File: config.mk
export PLATFORM = ihp-sg13g2
export DESIGN_NAME = as_lsu
export DESIGN_NICKNAME = d
export VERILOG_FILES = /design/src/rtl/as_pack.sv /design/src/rtl/as_lsu_align.sv /design/src/rtl/as_lsu.sv
export SDC_FILE = /design/constraint.sdc
export NUM_CORES = 1
export LEC_CHECK = 0
export ABC_AREA = 1
export BUFFER_PORTS_ARGS = -buffer_cell sg13g2_buf_4
export CAP_MARGIN = 0
export CORE_UTILIZATION = 45
export CTS_CLUSTER_DIAMETER = 200
export DETAILED_ROUTE_END_ITERATION = 12
export PLACE_DENSITY = 0.68
export SLEW_MARGIN = 10
export SYNTH_ARGS = -nofsm -noshare
export SYNTH_HDL_FRONTEND = slang
export SYNTH_HIERARCHICAL = 1
export SYNTH_SLANG_ARGS = --single-unit
File: constraint.sdc
create_clock -name clk_i -period 4.5 [get_ports clk_i]
set_input_delay 0.45 -clock clk_i [delete_from_list [all_inputs] [get_ports clk_i]]
set_output_delay 0.45 -clock clk_i [all_outputs]
set_load 0.005 [all_outputs]
File: src/rtl/as_pack.sv
// as_pack: shared types and constants for the load/store unit
package as_pack;
  localparam int be_width = 8;
  localparam int lsu_data_width = 64;
  typedef enum logic [1:0] {IDLE, REQ, WAIT, DONE} lsu_state_t;
  typedef enum logic [1:0] {SZ_B, SZ_H, SZ_W, SZ_D} lsu_size_t;
  function automatic logic [be_width-1:0] size_mask(lsu_size_t s);
    return s == SZ_D ? 8'hFF : s == SZ_W ? 8'h0F : s == SZ_H ? 8'h03 : 8'h01;
  endfunction
endpackage

File: src/rtl/as_lsu_align.sv
// as_lsu_align: stateless lane steering, legality check and load extension
module as_lsu_align
  import as_pack::*;
(
  input  logic                      rd_i,
  input  logic                      wr_i,
  input  logic [2:0]                func3_i,
  input  logic [2:0]                off_i,
  input  logic [lsu_data_width-1:0] wdata_i,
  input  logic [lsu_data_width-1:0] brdata_i,
  output logic                      err_o,
  output logic [be_width-1:0]       be_o,
  output logic [lsu_data_width-1:0] bwdata_o,
  output logic [lsu_data_width-1:0] rdata_o
);
  lsu_size_t size;
  logic mis, sx;
  logic [lsu_data_width-1:0] sh;
  // decode size, flag illegal/misaligned, shift lanes and extend load data
  always_comb begin
    size = lsu_size_t'(func3_i[1:0]);
    mis = size == SZ_H ? off_i[0] : size == SZ_W ? |off_i[1:0] : size == SZ_D ? |off_i : 1'b0;
    err_o = (rd_i & wr_i) | (rd_i & &func3_i) | (wr_i & func3_i[2]) | ((rd_i | wr_i) & mis);
    be_o = size_mask(size) << off_i;
    bwdata_o = wdata_i << {off_i, 3'b000};
    sh = brdata_i >> {off_i, 3'b000};
    sx = ~func3_i[2];
    rdata_o = size == SZ_B ? {{56{sh[7] & sx}}, sh[7:0]} :
              size == SZ_H ? {{48{sh[15] & sx}}, sh[15:0]} :
              size == SZ_W ? {{32{sh[31] & sx}}, sh[31:0]} : sh;
  end
endmodule

File: src/rtl/as_lsu.sv
// as_lsu: load/store unit driving a request/grant/response data-memory bus
module as_lsu
  import as_pack::*;
#(
  parameter int ADDR_W = 64
) (
  input  logic                      clk_i,
  input  logic                      rst_i,
  input  logic                      dMemRd_i,
  input  logic                      dMemWr_i,
  input  logic [2:0]                func3_i,
  input  logic [ADDR_W-1:0]         addr_i,
  input  logic [lsu_data_width-1:0] wdata_i,
  output logic [lsu_data_width-1:0] rdata_o,
  output logic                      stall_o,
  output logic                      err_o,
  output logic                      req_o,
  output logic                      we_o,
  output logic [ADDR_W-1:0]         baddr_o,
  output logic [be_width-1:0]       be_o,
  output logic [lsu_data_width-1:0] bwdata_o,
  input  logic                      gnt_i,
  input  logic                      rvalid_i,
  input  logic [lsu_data_width-1:0] brdata_i
);
  lsu_state_t state, next;
  logic req_v, err_c;
  logic [be_width-1:0] be_c;
  logic [lsu_data_width-1:0] bwdata_c, rext;
  assign req_v = dMemRd_i | dMemWr_i;
  as_lsu_align u_align (
    .rd_i     (dMemRd_i),
    .wr_i     (dMemWr_i),
    .func3_i  (func3_i),
    .off_i    (addr_i[2:0]),
    .wdata_i  (wdata_i),
    .brdata_i (brdata_i),
    .err_o    (err_c),
    .be_o     (be_c),
    .bwdata_o (bwdata_c),
    .rdata_o  (rext)
  );
  // state register; reset abandons any outstanding transaction
  always_ff @(posedge clk_i or posedge rst_i)
    if (rst_i) state <= IDLE;
    else state <= next;
  // next state, bus request and core stall
  always_comb begin
    next = state == IDLE ? (req_v ? (err_c ? DONE : REQ) : IDLE) :
           state == REQ  ? (gnt_i ? (we_o ? DONE : WAIT) : REQ) :
           state == WAIT ? (rvalid_i ? DONE : WAIT) : IDLE;
    req_o = state == REQ;
    stall_o = state == REQ || state == WAIT || (state == IDLE && req_v);
  end
  // capture bus fields on acceptance, error pulse for DONE, load result on response
  always_ff @(posedge clk_i or posedge rst_i)
    if (rst_i) begin
      we_o <= 1'b0;
      baddr_o <= '0;
      be_o <= '0;
      bwdata_o <= '0;
      rdata_o <= '0;
      err_o <= 1'b0;
    end else begin
      err_o <= state == IDLE && req_v && err_c;
      if (state == IDLE && req_v && err_c) rdata_o <= '0;
      if (state == IDLE && req_v && !err_c) begin
        we_o <= dMemWr_i;
        baddr_o <= {addr_i[ADDR_W-1:3], 3'b000};
        be_o <= be_c;
        bwdata_o <= bwdata_c;
      end
      if (state == WAIT && rvalid_i) rdata_o <= rext;
    end
endmodule

==> out/qor.yml <==
ff2ff_path_depth: 12
ioPinCount: 405
syn_area_per_cell_um2: 13.4
num_rows: 61
synth_top_area_share: 0.403
die_x_um: 268
min_path_cells: 2
holdWs_ps: 286
cp_common_cell: "buf_1"
ctsHoldBuffers: 0
rrSetupSlack_ps: 2750
cts_htree_levels: 2
p_leak_nw: 1610
gr-usage-metal2: 0.292
cts_resized: 0
relSlewSlack: 0.881
max_stage_delay_ps: 200
yosysTopAreaCell: "dfrbpq_1"
drtAntennaViolNets: 0
ys_types: 28
fin_nets: 2557
clk_latency_ps: 310
clk_pin_slew_worst_paths_ps: 30
min-delay-start: "baddr_o[37]$_DFFE_PP0P_"
setup_viol: 0
finalHoldViolCount: 0
drc_errors: 0
worstPathArrival_ps: 2510
ys_top_cells_by_area: "dfrbpq_1 40%, nand2_1 17%, nand3_1 9.2%, o21ai_1 5.8%, nand2_2 3.4%"
die_area_um2: 71900
track_usage: 0.127
routed-via-count: 13941
grt_pass1_vias: 14205
critPathTopFamily: "buffers and inverters"
postRouteWirelength_mm: 71.3
dp_slack_ps: 1900
die_h_um: 268
yosys_most_used_dff: "dfrbpq_1"
r2r_start: "state[1]$_DFF_PP0_"
wire_per_inst_um: 30.2
antenna_cells: 0
cp_data_required_time_ps: 4690
worstSetupStartpointType: "input pin"
synthCells: 1827
synth_comb_area_leader: "simple AND/OR/NAND/NOR gates"
cts-root-buf: "buf_8"
grt_max_degree: 9
tapCellCount: 0
nFillCells: 3031
cap_viol_max_count: 0
endpoint_kind: "flip-flop"
vias_per_cell: 5.91
r2r-end: "rdata_o[39]$_DFFE_PP0P_"
dpl.hpwl_mm: 61.0
rsz0062_at_grt: "no"
ys_ff_latch: 201
cts_setup_buffers: 0
worstPathMaxFanout: 8
period_needed_ps: 2320
cts_tree: "done"
final_util: 0.584
place_congestion: 0.586
hold_class: "flip-flop to flip-flop"
port_buffers: 401
clkSinkCount: 201
drt-initial-drc-count: 951
synthMuxAreaShare: 0.0126
grt-ovfl-total: 0
grt.metal3_usage: 0.219
outcome: "complete, no violations"
yosys.area_share.xor_xnor: 0
drtPass1Iterations: 5
grt-busiest-layer: "Metal2"
tns_ps: 0
area_growth_pct: 28.3
synth_compound_area_frac: 0.0917
finalMaxSlewViolations: 0
synth_warnings: 4
critPathBufInv: 9
coreArea_um2: 53700
criticalPathCategory: "input pin to flip-flop"
synth_area_um2: 24400
min_period_over_period: 0.515
ys_seq_area_frac: 0.403
p_total_mw: 7.59
max_freq_mhz: 432
synthSimpleGateAreaFrac: 0.389
hold_end: "baddr_o[37]$_DFFE_PP0P_"
clk_path_buf_depth: 3
setup_ws_ps: 2180
final_layout_size_suffix_gt1_frac: 0.249
fin_worst_skew_ps: 15.3
grt_use_metal4: 0.00484
floorplan.initialDensity: 0.455
cp_slowest_cell: "buf_1"
irDropWorstVdd_mv: 5.32
worst_pin_slew_ps: 300
antenna_found_initial: 0
crit_chain: "buf_4 -> buf_1 -> buf_1 -> buf_1 -> buf_1 -> buf_1 -> buf_1 -> buf_1 -> buf_1 -> nor2_1 -> a21oi_1 -> nand2_1 -> a22oi_1 -> nand3_1 -> nand2_1"
cts_buffers: 31
pwr_density_cell_nw_per_um2: 242
grt_pass1_wl_mm: 105
drv_fanout: 0
[cells in the mapped netlist (10+ instances only)]
master / n
buf_8: 14
buf_2: 60
o21ai_1: 156
nand3_1: 247
nor2_1: 106
buf_4: 32
nand2_1: 569
nor2_2: 36
and2_1: 10
buf_16: 12
buf_1: 34
dfrbpq_1: 201
nand2b_1: 51
inv_1: 56
nand2_2: 77
nor2b_2: 31
mux2_1: 17
a21oi_1: 75
[how the worst max path moves through the flow]
stage,from,end,slack (ps),cells after the start
after CTS,addr_i[0],rdata_o[17]$_DFFE_PP0P_,2230,18
after global routing,addr_i[0],rdata_o[34]$_DFFE_PP0P_,1990,18
after floorplan,rst_i,baddr_o[10]$_DFFE_PP0P_,430,1
final,addr_i[0],bwdata_o[42]$_DFFE_PP0P_,2180,15
after global placement,addr_i[0],rdata_o[17]$_DFFE_PP0P_,1930,18
after detailed placement,addr_i[0],rdata_o[46]$_DFFE_PP0P_,1900,18
[power breakdown]
group          switching [mW]  internal (mW)
Combinational            1.07           1.17
Sequential              0.338           3.45
Clock                   0.551           1.01
[cell families (layout without fill, tap and decap cells)]
kind of cell,after synthesis,in the layout
simple gates,1148,1148
mux,17,17
flops,201,201
compound gates,243,243
other cells,1,3
buf+inv,217,746
[sequential cells by signal, summed over array words and instances (netlist names)]
name,cells
baddr_o,61
be_o,8
bwdata_o,64
err_o,1
rdata_o,64
state,2
we_o,1
[metrics by stage]
| step | area [um2] | cells |
|---|---|---|
| after floorplan | 24500 | 1829 |
| after global placement | 29900 | 2323 |
| after detailed placement | 29900 | 2323 |
| after CTS | 31400 | 2358 |
| after global routing | 31400 | 2358 |
| final | 31400 | 2358 |
[worst reg2reg max path, stage by stage (launching register included)]
cell and delay (ps):
dfrbpq_1 210, inv_1 60, nor2_1 140, nand2_2 110, inv_2 70, buf_1 110, buf_1 160, buf_1 170
buf_1 180, buf_1 150, buf_1 150, nand2_1 90, nand2_1 50
[cell type report]
class / instances / area, um2 / share of cell area
clock buffer: 34 / 1430 / 0.0457
tie: 3 / 21.8 / 0.000694
sequential: 201 / 9850 / 0.314
clock inverter: 1 / 5.44 / 0.000174
timing repair buffer: 646 / 7600 / 0.242
multi-input combinational: 1408 / 12100 / 0.385
inverter: 65 / 392 / 0.0125
[per-layer routing]
metal   wire (um)  share of wire  vias up
Metal4       2610          0.037        2
Metal1          -              -     7094
Metal3      34600           0.48      372
Metal2      34100           0.48     6473
Metal5         49        0.00069        -
[cells in the final DEF, fill, tap and decap left out, drive strengths merged, types with 40 or more instances in the layout]
cell type and instances:
buf 680, nand2 646, nand3 247, dfrbpq 201, o21ai 156, nor2 142, a21oi 75, inv 66
nand2b 51, nor2b 40
No activity file was read; power rests on OpenSTA's default activity.
